## config.mk

```make
export PLATFORM = asap7
export DESIGN_NAME = digit_scan_driver
export DESIGN_NICKNAME = d
export VERILOG_FILES = /design/src/rtl/digit_scan_driver.sv
export SDC_FILE = /design/constraint.sdc
export NUM_CORES = 1
export LEC_CHECK = 0
export BUFFER_PORTS_ARGS = -buffer_cell BUFx2_ASAP7_75t_R
export CELL_PAD_IN_SITES_DETAIL_PLACEMENT = 0
export CELL_PAD_IN_SITES_GLOBAL_PLACEMENT = 1
export CORE_AREA = 1 1 12.4 12.6
export CORNER = BC
export CTS_CLUSTER_DIAMETER = 40
export CTS_CLUSTER_SIZE = 24
export DETAILED_ROUTE_END_ITERATION = 6
export DIE_AREA = 0 0 13.4 13.6
export PLACE_DENSITY = 0.76
export SLEW_MARGIN = 20
export SYNTH_ARGS = -nofsm -noshare
export SYNTH_HDL_FRONTEND = slang
export SYNTH_SLANG_ARGS = --single-unit
```

## constraint.sdc

```tcl
# times in ps, capacitances in fF
create_clock -name clk -period 290 [get_ports clk]
set_clock_uncertainty 15 [all_clocks]
set_input_delay 14.5 -clock clk [delete_from_list [all_inputs] [get_ports clk]]
set_output_delay 14.5 -clock clk [all_outputs]
set_load 10 [all_outputs]
```

## src/rtl/digit_scan_driver.sv

```systemverilog
// digit_scan_driver: multiplexed seven-segment scanner.
//
// Walks an active-low one-hot digit select across DIGITS positions, one slot of
// CLK_DIV cycles per digit. The first BLANK_CYCLES cycles of each slot keep all
// selects off so the previous digit's segments cannot ghost onto the next one.
// Display data is captured once per frame, so a digit never changes mid-frame.
//
// Optional feature: define DIGIT_SCAN_DIMMING_EN to add a 16-step brightness
// input that gates the drive with a free-running 4-bit phase counter.
//
// Ports:
//   clk          system clock
//   rst          synchronous active-high reset
//   en           scan enable; low blanks the display and freezes the scan
//   digit_data   packed 4-bit codes, digit i at [4i+3:4i]
//   blank_mask   1 = digit i dark for its whole slot
//   dp_mask      1 = decimal point lit on digit i
//   bright       (dimming build only) lit phases 0..bright of every 16 cycles
//   sel          active-low digit select, at most one bit low
//   seg          active-low segments {dp,g,f,e,d,c,b,a}
//   scan_idx     digit position currently addressed
//   frame_start  one-cycle pulse when the scan wraps back to digit 0
module digit_scan_driver #(
    parameter int unsigned DIGITS       = 8,
    parameter int unsigned CLK_DIV      = 100000,
    parameter int unsigned BLANK_CYCLES = 16
) (
    input  logic                       clk,
    input  logic                       rst,
    input  logic                       en,
    input  logic [4*DIGITS-1:0]        digit_data,
    input  logic [DIGITS-1:0]          blank_mask,
    input  logic [DIGITS-1:0]          dp_mask,
`ifdef DIGIT_SCAN_DIMMING_EN
    input  logic [3:0]                 bright,
`endif
    output logic [DIGITS-1:0]          sel,
    output logic [7:0]                 seg,
    output logic [$clog2(DIGITS)-1:0]  scan_idx,
    output logic                       frame_start
);

    localparam int unsigned IDX_W = $clog2(DIGITS);
    localparam int unsigned P_W   = (CLK_DIV > 1) ? $clog2(CLK_DIV) : 1;

    localparam logic [P_W-1:0]    P_LAST   = P_W'(CLK_DIV - 1);
    localparam logic [P_W-1:0]    P_LIT    = P_W'(BLANK_CYCLES);
    localparam logic [IDX_W-1:0]  IDX_LAST = IDX_W'(DIGITS - 1);
    localparam logic [DIGITS-1:0] SEL_D0   = {{(DIGITS-1){1'b0}}, 1'b1};

    // Active-low {g,f,e,d,c,b,a}; A-F use the usual mixed-case glyphs.
    function automatic logic [6:0] seg_decode(input logic [3:0] code);
        logic [6:0] s;
        case (code)
            4'h0:    s = 7'h40;
            4'h1:    s = 7'h79;
            4'h2:    s = 7'h24;
            4'h3:    s = 7'h30;
            4'h4:    s = 7'h19;
            4'h5:    s = 7'h12;
            4'h6:    s = 7'h02;
            4'h7:    s = 7'h78;
            4'h8:    s = 7'h00;
            4'h9:    s = 7'h10;
            4'hA:    s = 7'h08;
            4'hB:    s = 7'h03;
            4'hC:    s = 7'h46;
            4'hD:    s = 7'h21;
            4'hE:    s = 7'h06;
            default: s = 7'h0E;
        endcase
        return s;
    endfunction

    logic [P_W-1:0]      p_q, p_d;
    logic [IDX_W-1:0]    idx_q, idx_d;
    logic                frame_start_q, frame_start_d;
    logic [DIGITS-1:0]   sel_q, sel_d;
    logic [7:0]          seg_q, seg_d;
    logic [4*DIGITS-1:0] snap_data_q, snap_data_d;
    logic [DIGITS-1:0]   snap_blank_q, snap_blank_d;
    logic [DIGITS-1:0]   snap_dp_q, snap_dp_d;
    // Set by reset so the first enabled cycle captures real data.
    logic                load_pend_q, load_pend_d;

    logic                slot_end;
    logic                frame_wrap;
    logic                snap_load;
    logic                drive;
    logic                dim_ok;
    logic [3:0]          cur_code;

`ifdef DIGIT_SCAN_DIMMING_EN
    logic [3:0]          q_q, q_d;

    always_comb begin
        q_d    = en ? q_q + 4'd1 : q_q;
        dim_ok = (q_q <= bright);
    end

    always_ff @(posedge clk) begin
        if (rst) begin
            q_q <= 4'd0;
        end else begin
            q_q <= q_d;
        end
    end
`else
    assign dim_ok = 1'b1;
`endif

    always_comb begin
        slot_end   = (p_q == P_LAST);
        frame_wrap = slot_end && (idx_q == IDX_LAST);
        snap_load  = en && (load_pend_q || frame_wrap);

        p_d           = p_q;
        idx_d         = idx_q;
        frame_start_d = 1'b0;
        load_pend_d   = load_pend_q && !en;
        snap_data_d   = snap_data_q;
        snap_blank_d  = snap_blank_q;
        snap_dp_d     = snap_dp_q;

        if (en) begin
            if (slot_end) begin
                p_d   = '0;
                idx_d = frame_wrap ? '0 : idx_q + 1'b1;
            end else begin
                p_d = p_q + 1'b1;
            end
            frame_start_d = frame_wrap;
        end

        if (snap_load) begin
            snap_data_d  = digit_data;
            snap_blank_d = blank_mask;
            snap_dp_d    = dp_mask;
        end

        // Outputs are registered from the current (pre-update) scan state.
        cur_code = snap_data_q[{idx_q, 2'b00} +: 4];
        drive    = en && (p_q >= P_LIT) && !snap_blank_q[idx_q] && dim_ok;

        sel_d = '1;
        seg_d = 8'hFF;
        if (drive) begin
            sel_d = ~(SEL_D0 << idx_q);
            seg_d = {~snap_dp_q[idx_q], seg_decode(cur_code)};
        end
    end

    always_ff @(posedge clk) begin
        if (rst) begin
            p_q           <= '0;
            idx_q         <= '0;
            frame_start_q <= 1'b0;
            sel_q         <= '1;
            seg_q         <= 8'hFF;
            snap_data_q   <= '0;
            snap_blank_q  <= '0;
            snap_dp_q     <= '0;
            load_pend_q   <= 1'b1;
        end else begin
            p_q           <= p_d;
            idx_q         <= idx_d;
            frame_start_q <= frame_start_d;
            sel_q         <= sel_d;
            seg_q         <= seg_d;
            snap_data_q   <= snap_data_d;
            snap_blank_q  <= snap_blank_d;
            snap_dp_q     <= snap_dp_d;
            load_pend_q   <= load_pend_d;
        end
    end

    assign sel         = sel_q;
    assign seg         = seg_q;
    assign scan_idx    = idx_q;
    assign frame_start = frame_start_q;

endmodule

```

==> impl_summary.md, run 1 <==
Clocking
No sink is reached through more buffers than the 2 on the longest clock path. The clock reaches the later pin of the worst-skew pair after 48 ps. The count of clock tree sinks is 86.

The post-CTS clock slew at the launch and capture registers of the worst setup and hold paths is 19 ps. The cell at the root of the clock tree is BUFx4. TritonCTS built the clock tree. The number of buffers created by CTS is 9. CTS built an H-tree with a depth of 3.

Layout
The layout net count is about 700. Leaving out fill and tap cells, the most frequent cells in the layout are 223 x BUFx2, 86 x DFFHQNx1, 62 x NAND2x1, 53 x OA211x2, 28 x AND2x2. From synthesis to final layout, the design area changed by 32.1%.

The most frequent standard cell in the layout excluding fill and tap cells is BUFx2. Excluding fillers, the count of instances in the completed layout stands at 719. The count of antenna diodes in the layout is 0. The area of all placed cells without fillers is 75.7 µm². The share of final-layout standard cells stronger than drive strength 1 is between 50% and 60%.

STA
The final number of max-transition violations came to 0. Summed over all failing endpoints, the final setup total negative slack is 0 ps. The final count of hold timing violations is 0. After layout, the worst path uses 96.9% of the clock period.

For the finished layout, the period the worst path requires is between 200 and 300 ps. The headroom to the max-slew limit is 71.5%. Timing would allow up to 3560 MHz.

The transition time at the pin with the least slew margin is 91.3 ps. The final number of setup-violating endpoints is 0. After layout, the worst setup slack is 8.97 ps. Setup repair after global routing left no endpoint under its margin.

Synth
The post-synthesis sequential element count is 86. After synthesis the cells add up to about 57 µm². Synthesis produced a netlist whose cell count is roughly 420.

After synthesis, the cell types taking the most area are DFFHQNx1 44%, OA211x2 11%, NAND2x1 9.5%. The total nets after synthesis is 469. Summed over all instances, the cell type with the most area after synthesis is DFFHQNx1.

The average instance in the mapped netlist occupies around 0.14 µm². For this run, the number of Yosys warnings is 1. After synthesis, the share of flip-flops with an asynchronous set or reset is 0%. Of the synthesized area, sequential elements account for 43.8%.

In the synthesized netlist the dominant register cell turns out to be DFFHQNx1. The number of unique standard cell types used by synthesis is 28. Summed over its instances, the top area cell type makes up 43.8% of the synthesized netlist area.

Global route
The via count of the first global-routing pass is 4,199. The first-pass GRT wire length is approximately 1900 µm. The overall overflow remaining after global route is 0. Entering global routing, the biggest net connects 47 pins. Global routing consumed, over all layers together, 7.94% of the routing resources.

Detailed routing
The number of violations reported at the end of detailed-routing iteration 0 is a little under 100. The via-per-instance ratio is 6.32. For this block, the routed nets add up to ~1100 µm of wire. Before antenna repair, the detailed router went through 3 iterations. The number of remaining DRC errors is 0. The count of antenna-violating nets left after detailed routing is 0.

Across all layers, the routed design uses ~4,500 vias. The post-detailed-route wirelength per cell is 1.60 µm. The wire length on M2 is 496 µm. The routed design uses approximately 520 µm of M3 wire.

The M4 wire length is 81 µm.

Placement
The number of buffers added on ports is 70. The detailed-placement wirelength estimate is ~750 µm. The number of placed instances, taps included is 553. Routability-driven placement finished with a final weighted congestion of 0.531. Prior to clock tree synthesis, the placed netlist has a worst setup slack of 18.9 ps. Once placement finished, the instance area stood at 63.1 µm².

Critical path
The flop-to-flop setup slack is 9 ps. Along the worst path, the maximum fanout reaches 25. STA classifies the critical path startpoint as a flip-flop. The data arrival time of the critical path is 306 ps.

The worst setup path category is reg2reg. Data on the critical path is required at its endpoint by 315 ps. The kind of end point of the critical path is a flip-flop.

Pwr
The power density over the cells is ~12,000 nW/µm². Summed over all cells, the static leakage comes to 47.8 nW. The total power is 914 µW. VDD sags by at most 0.00350 V.

Floorplanning
The core box area is approximately 130 µm². In this run the core area contains 42 standard-cell rows. The count of boundary I/O pins is 71.

The height of the die is between 10 and 15 µm. Once the floorplan was initialized, standard cells occupied between 40% and 50% of the core. The horizontal extent of the die is 13.4 µm. The die covers ~180 µm².

Hold path
The classification of the worst-slack hold path is in2reg.

Job
The max-capacitance violation count is 0.

Status
The run finished with clean final reports.
area by class of cell:
| type | instances | area (µm²) |
|---|---|---|
| fillers | 690 | 52.9 |
| clock buffers | 12 | 1.34 |
| well taps | 84 | 2.45 |
| inverters | 26 | 1.14 |
| clock inverters | 1 | 0.0729 |
| repair buffers | 235 | 17.4 |
| flip-flops and latches | 86 | 25.1 |
| multi-input cells | 275 | 28.2 |
cell usage after synthesis (all sizes together) (9+ instances only):
| cell type | instances |
|---|---|
| BUF | 31 |
| OR3 | 21 |
| INV | 26 |
| OA211 | 53 |
| AND2 | 28 |
| NOR2 | 9 |
| AND3 | 20 |
| NAND2 | 62 |
| AO21 | 19 |
| OR2 | 9 |
| DFFHQN | 86 |
power by group:
group          leakage [nW]  switching (mW)  internal (mW)
sequential             13.3          0.0168          0.471
clock                  1.09           0.144          0.112
combinational          33.4          0.0631          0.107
total                  47.8           0.224          0.689
routing by layer:
layer  GRT usage [%]  part of all wire [%]
M2              18.8                    43
M5              3.29                   4.3
M6                 0                     0
M7                 0                     0
M3              14.4                    46
M4              2.53                   7.0
stage by stage:
stage / hold slack [ps] / util (%)
final: 2.07 / 58.9
after global routing: 1.01 / 58.9
after CTS: -29.7 / 56.7
after detailed placement: 12.2 / 49.0
after global placement: 12.6 / 49.0
after floorplan: -4.19 / -
worst paths after layout:
check | from | endpoint | depth (start not counted)
min reg2reg | load_pend_q | load_pend_q | 2
max reg2reg | p_q[4] | snap_blank_q[6] | 9
min | rst | frame_start | 5
max | p_q[4] | snap_blank_q[6] | 9
worst max-delay path: stages, from the launching register on:
cell and delay [ps]:
DFFHQNx1 46, OR4x1 29, OR3x1 23, OR3x1 25, OR4x1 32, OA21x2 19
BUFx3 29, NAND2x1 14, OA211x2 21, BUFx2 13
registers in the layout, summed over array words and instances (netlist names):
signal,count
snap_data_q,32
load_pend_q,1
frame_start,1
sel,8
seg,8
snap_blank_q,8
p_q,17
snap_dp_q,8
scan_idx,3
kinds of logic (layout without fill, tap and decap cells):
group | after synthesis | after routing | share of synthesized area [%]
AO/OA/AOI/OAI | 106 | 106 | 22.0
XOR/XNOR | 8 | 8 | 2.24
adder cells (fa/ha/maj) | 1 | 1 | 0.229
buffers and inverters | 57 | 274 | 7.02
flip-flops | 86 | 86 | 43.8
AND/OR/NAND/NOR | 160 | 160 | 24.7
timing repair:
action                     4_1_cts  5_1_grt
hold endpoints to repair        55       13
setup buffers                    0        1
setup endpoints to repair        0        6
resized for setup                0        1
hold buffers                   115       37
Power figures use the tool's default switching activity.
==> inputs of run 2 (changes only) <==
CORE_AREA = 1 1 12 12.2   (was 1 1 12.4 12.6)
DIE_AREA = 0 0 13 13.2   (was 0 0 13.4 13.6)
PLACE_DENSITY = 0.81   (was 0.76)
clock period = 350 ps   (was 290 ps; I/O delays follow)
==> run 2 against run 1 <==
- final cell count shrank 0.42%
- non-clock buffer count shrank 4
- critical path depth is the same
- via count shrank 1.1%
- cell area is essentially flat
==> impl_summary.md, run 2 (same netlist as run 1, synthesis figures left out) <==
Status
The run finished with clean final reports.

Floorplanning
The count of boundary I/O pins is 71. The height of the die is 13.2 µm. The floorplan step defined a die boundary enclosing 172 µm². The initialized floorplan defines 41 standard-cell rows. For this configuration, the core starts out at a cell density of 47.2%. Measured along the x axis, the die boundary spans 13 µm. The core box area is 121 µm².

Detailed routing
The detailed router placed 4,492 vias in this run. The post-detailed-route wirelength per cell is 1.64 µm. The total wirelength of the detailed-routed design is 1170 µm. In this run, the number of DRC markers left after iteration 0 of detailed routing was 75. Using the TritonRoute via totals, the vias-per-cell ratio works out to approximately 6.3. The count of TritonRoute iterations in the first routing pass is 4. Once detail routing completed, the nets flagged for antenna violations numbered 0.

In the routed design, unresolved DRC markers number 0.

Global route
The overall overflow remaining after global route is 0. The largest net degree at the start of global routing is 33. The global router's overall resource usage is under 10%. The via count of the first global-routing pass is 4,130. The first global-routing pass estimated 1880 µm of wire.

Layout
The share of final-layout standard cells stronger than drive strength 1 is 56.2%. Leaving out fill and tap cells, the most frequent cells in the layout are 224 x BUFx2, 86 x DFFHQNx1, 62 x NAND2x1, 53 x OA211x2, 28 x AND2x2. The largest registers in the layout are snap_data_q: 32 flops, p_q: 17 flops. The count of antenna diodes in the layout is 0.

The register with the most flip-flops in the final layout is snap_data_q. Leaving out fill and tap cells, the most frequent cell in the layout is BUFx2. The layout net count is 680. The register with the most flip-flops in the layout has 32 of them.

The area growth from synthesis to final layout is 32.2%. Cells fill 62.4% of the core in the end. The finished layout holds 716 standard cells, fillers aside.

STA
The final count of hold timing violations is 0. The final critical-path required period is 318 ps. The worst path uses 90.9% of the clock period. The final total negative setup slack is 0 ps. The final number of max-transition violations came to 0. The headroom to the max-slew limit is between 60% and 70%. The worst path meets setup with 31.9 ps of slack. Setup repair after global routing left no endpoint under its margin. The highest clock rate is 3140 MHz. Setup violations remaining at the end of the flow were counted as 0.

For the pin with the worst max-slew slack, the measured transition is 98.3 ps.

Critical path
For the worst setup path, the data arrival time is 345 ps. For flop-to-flop paths, the worst setup slack is around 32 ps. Measured in cells, the most critical reg-to-reg path has a length of 9. The worst setup path category is reg2reg.

In this run the worst path has a maximum fanout of 26. STA classifies the critical path startpoint as a flip-flop. The endpoint required time on the critical path is 376 ps. The worst setup path is captured at a flip-flop. In this run the critical register-to-register path is launched from p_q[3]. The worst register-to-register path ends at snap_data_q[15].

Placement
The congestion estimate from routability-driven global placement came to 0.522. The placement-stage worst setup slack is ~46 ps. In this run the tool buffered the top-level ports with 70 buffer cells. The number of placed instances, taps included is around 550. The detailed-placement wirelength estimate is around 770 µm.

Clocking
TritonCTS built the clock tree. The clock network latency to the later pin of the worst-skew pair is around 48 ps. The cell at the root of the clock tree is BUFx4. The H-tree was split into 3 levels. Clock-pin slew was measured on the worst setup and hold paths at 19 ps. The number of buffers created by CTS is 9. The number of buffers on the longest clock path is 2. The clock net in this run drives a total of 86 sinks. The number of setup buffers added after CTS is 0.

Pwr
The maximum vdd ir drop is 0.00557 V. For this design the static power due to leakage is around 48 nW. The completed layout was analyzed and its total power is 795 µW. In this run the power density over the cells is 10,500 nW/µm².

Hold path
The startpoint identified for the worst hold timing path is rst. The number of cells traversed by the worst hold path is 5. The path with the worst hold slack has its endpoint at p_q[12].

The classification of the worst-slack hold path is in2reg.

Job
The max-capacitance violation count is 0.
run 2: worst max path at each step:
stage	slack, ps	cells past startpoint	start	endpoint
finish	32	9	p_q[3]	snap_data_q[15]
global route	27	9	p_q[3]	snap_data_q[15]
CTS	44	9	p_q[3]	snap_data_q[15]
detailed placement	46	7	scan_idx[1]	seg[0]
global placement	53	7	scan_idx[1]	seg[0]
floorplan	77	10	p_q[3]	snap_data_q[19]
run 2: layout make-up:
type	instances	area (µm²)
fill	655	45.6
multi-input combinational	275	28.2
sequential	86	25.1
timing repair buffer	231	17.1
tap	82	2.39
clock buffer	15	1.76
inverter	26	1.14
clock inverter	1	0.102
run 2: per-stage QoR:
step / area [µm²] / hold WS [ps]
floorplan: 57.3 / -1.19
global placement: 62.8 / 14.2
detailed placement: 62.8 / 14.8
CTS: 73.0 / -27.6
global route: 75.7 / 3.87
finish: 75.7 / 4.20
run 2: critical path, cell delays in order (launching register included):
cell and delay, ps:
DFFHQNx1 46, OR4x1 29, OR3x1 23, OR3x1 26, OR4x1 32, OA21x2 38
BUFx6f 35, NAND2x1 13, OA211x2 20, BUFx2 13
run 2: power breakdown:
group | internal [mW] | total [mW] | switching (mW)
sequential | 0.390 | 0.404 | 0.0143
combinational | 0.0891 | 0.142 | 0.0532
clock | 0.123 | 0.249 | 0.126
run 2: per-layer routing:
layer	routed length, µm	global-route usage (%)	vias up
M3	565	15.6	220
M4	91	2.59	46
M5	42	3.39	0
M7	0	0	-
M2	472	19.7	2347
M1	-	-	1879
M6	0	0	0
run 2: repair_timing:
item / 4_1_cts / 5_1_grt
hold endpoints to repair: 55 / 13
hold buffers: 115 / 37
resized for setup: 0 / 0
==> inputs of run 3 (changes only) <==
--- a/config.mk
+++ b/config.mk
@@ -15,4 +15,5 @@
 export DETAILED_ROUTE_END_ITERATION = 6
 export DIE_AREA = 0 0 13 13.2
+export HOLD_SLACK_MARGIN = 8.0
 export PLACE_DENSITY = 0.81
 export SLEW_MARGIN = 20
==> constraint.sdc (replaced) <==
# times in ps, capacitances in fF
create_clock -name clk -period 350 [get_ports clk]
set_clock_uncertainty 15 [all_clocks]
set_input_delay 70 -clock clk [delete_from_list [all_inputs] [get_ports clk]]
set_output_delay 70 -clock clk [all_outputs]
set_load 10 [all_outputs]
==> run 3 against run 2 <==
- sequential cell count is the same
- register-to-register slack improved by 41 ps
- clock power decreased by 16%
- routed wire length down 13%
- non-clock buffer count shrank 151
- final cell count down 22%
- largest cell class unchanged
- largest power group unchanged
==> impl_summary.md, run 3 (same netlist as run 1, synthesis figures left out) <==
Critical path
The worst setup path category is reg2reg. STA puts the critical path data required time at 381 ps. The maximum cell stage delay along the critical path is 42 ps. The critical path goes through BUFx3, AND2x2, AO21x1, AO22x1, AOI211x1, NOR2x1, OR3x1, AO221x1. The data arrival time of the critical path is about 310 ps. The worst-path cell with the longest stage delay is AOI211x1.

The kind of cell with the highest combined delay along the critical path is compound AO/OA/AOI/OAI gates. In this run the worst path has a maximum fanout of 31. The number of buffers and inverters on the critical path is 1.

The worst setup path is launched from a flip-flop. STA classifies the critical path endpoint as a flip-flop.

Layout
The most flop-heavy register is snap_data_q. The largest registers in the layout are snap_data_q: 32 flops, p_q: 17 flops. The post-layout utilization of the core is a little over half. The count of antenna diodes in the layout is 0. Relative to the synthesized area, the layout overhead comes to 12.1%. The flip-flop count of the largest register after layout is 32. Fill cells in the final layout number 642. The finished cells cover 64.2 µm².

The top cell types in the final layout, fill and taps aside, are 86 x DFFHQNx1, 71 x BUFx2, 62 x NAND2x1, 53 x OA211x2, 28 x AND2x2. The finished layout holds around 560 standard cells, fillers aside. The library cell used most frequently in the layout, excluding fill and tap cells, is DFFHQNx1. The layout net count is between 500 and 600. Of the cells placed in the final design, the portion with a size suffix greater than 1 is 42.1%.

STA
The headroom to the max-slew limit is 70.3%. The worst path needs ~280 ps of the cycle, external delays included. Setup repair after global routing left no endpoint under its margin.

The final critical path takes up just under 80% of the cycle. Setup violations remaining at the end of the flow were counted as 0. The final total negative setup slack is 0 ps. For the pin with the worst max-slew slack, the measured transition is roughly 95 ps. The final number of max-transition violations came to 0. The smallest hold slack is 16.0 ps. The final count of hold timing violations is 0. For this run, the top clock speed supported by timing is roughly 3600 MHz.

Once routing completed, OpenROAD measured the worst setup slack at 73.2 ps.

Placement
The count of buffers added on input and output ports is 70. Before CTS, the worst setup slack after placement is ~43 ps. Including well taps, the total number of placed cells is 549. After detailed placement, the total cell area comes to 62.8 µm². Once detailed placement completed, the half-perimeter wirelength came to 732 µm. At the end of routability-driven placement, the weighted congestion stood at 0.511.

Clocking
The post-CTS setup buffer count is 0. The number of gates resized after CTS was 0. Clock-pin slew was measured on the worst setup and hold paths at 18 ps. Clock tree synthesis found a total of 86 sinks. The clock network latency to the later pin of the worst-skew pair is 47 ps.

Clock tree synthesis inserted a total of 9 buffers. In this run, post-CTS hold repair placed 0 buffers. In this run the number of H-tree levels came out at 3. The cell at the root of the clock tree is BUFx4. The TritonCTS clock tree is built. The number of buffers on the longest clock path is 2.

Detailed routing
The count of TritonRoute iterations in the first routing pass is 3. The post-detailed-route wirelength per cell is 1.82 µm. The number of violations reported at the end of detailed-routing iteration 0 is 150.

The count of vias placed by the detailed router is about 3,800. The count of nets left with antenna violations once routing finished came out at 0. The via-per-instance ratio is 6.84. The routed design has around 1000 µm of wire. After detailed routing, the number of remaining DRC violations is 0.

Floorplanning
For this configuration, the core starts out at a cell density of 47.2%. The horizontal extent of the die is ~13 µm. The core region is ~120 µm².

The placement row count is 41. The die covers 172 µm². The height of the die is 13.2 µm.

a little over 70 I/O pins were placed.

Pwr
The design draws 712 µW. Dividing total power by cell area gives a power density of 11,100 nW/µm². Summed over all cells, the static leakage comes to approximately 40 nW.

Across the VDD grid, the largest voltage drop is roughly 0.0048 V.

Global route
Entering global routing, the biggest net connects 38 pins. The first global-routing pass estimated ~1700 µm of wire. The overall overflow remaining after global route is 0. The via count of the first global-routing pass is 3,567. Global routing consumed, over all layers together, approximately 7.4% of the routing resources.

Status
The run finished with clean final reports.

Job
The max-capacitance violation count is 0.

Hold path
The tightest min-delay check is of the in2reg type.
-- run 3: area by class of cell --
cell class	count	area, µm²	share of cell area, %
Multi-Input combinational cell	275	28.2	43.9
Sequential cell	86	25.1	39.0
Inverter	26	1.14	1.77
Tap cell	82	2.39	3.72
Clock inverter	1	0.0729	0.113
Timing Repair Buffer	80	6.04	9.40
Clock buffer	12	1.34	2.09
-- run 3: per-layer routing --
metal / part of all wire [%] / wire length (µm) / GRT usage [%] / vias up
M7: 0 / 0 / 0 / -
M6: 0 / 0 / 0 / 0
M5: 4.2 / 43 / 3.56 / 0
M4: 8.4 / 86 / 2.57 / 44
M3: 44 / 451 / 13.2 / 185
M2: 43 / 441 / 17.7 / 2043
M1: - / - / - / 1574
-- run 3: power breakdown --
group	total (mW)	switching, mW	internal, mW
registers	0.403	0.0131	0.390
logic	0.0989	0.0421	0.0568
clock network	0.210	0.118	0.0927
total	0.712	0.173	0.539
-- run 3: worst reg2reg max path, delay by kind of cell, from the launching register on --
kind / cells / stage delay, ps
AND/OR/NAND/NOR: 3 / 89
buffers and inverters: 1 / 34
flip-flops: 1 / 40
AO/OA/AOI/OAI: 4 / 99
-- run 3: path summary, 6_finish.rpt --
check         startpoint          end  slack (ps)  cells after the start
max reg2reg  scan_idx[1]       seg[0]          73                      8
max          scan_idx[1]       seg[0]          73                      8
min                   en  load_pend_q          16                      2
min reg2reg  load_pend_q  load_pend_q          22                      1
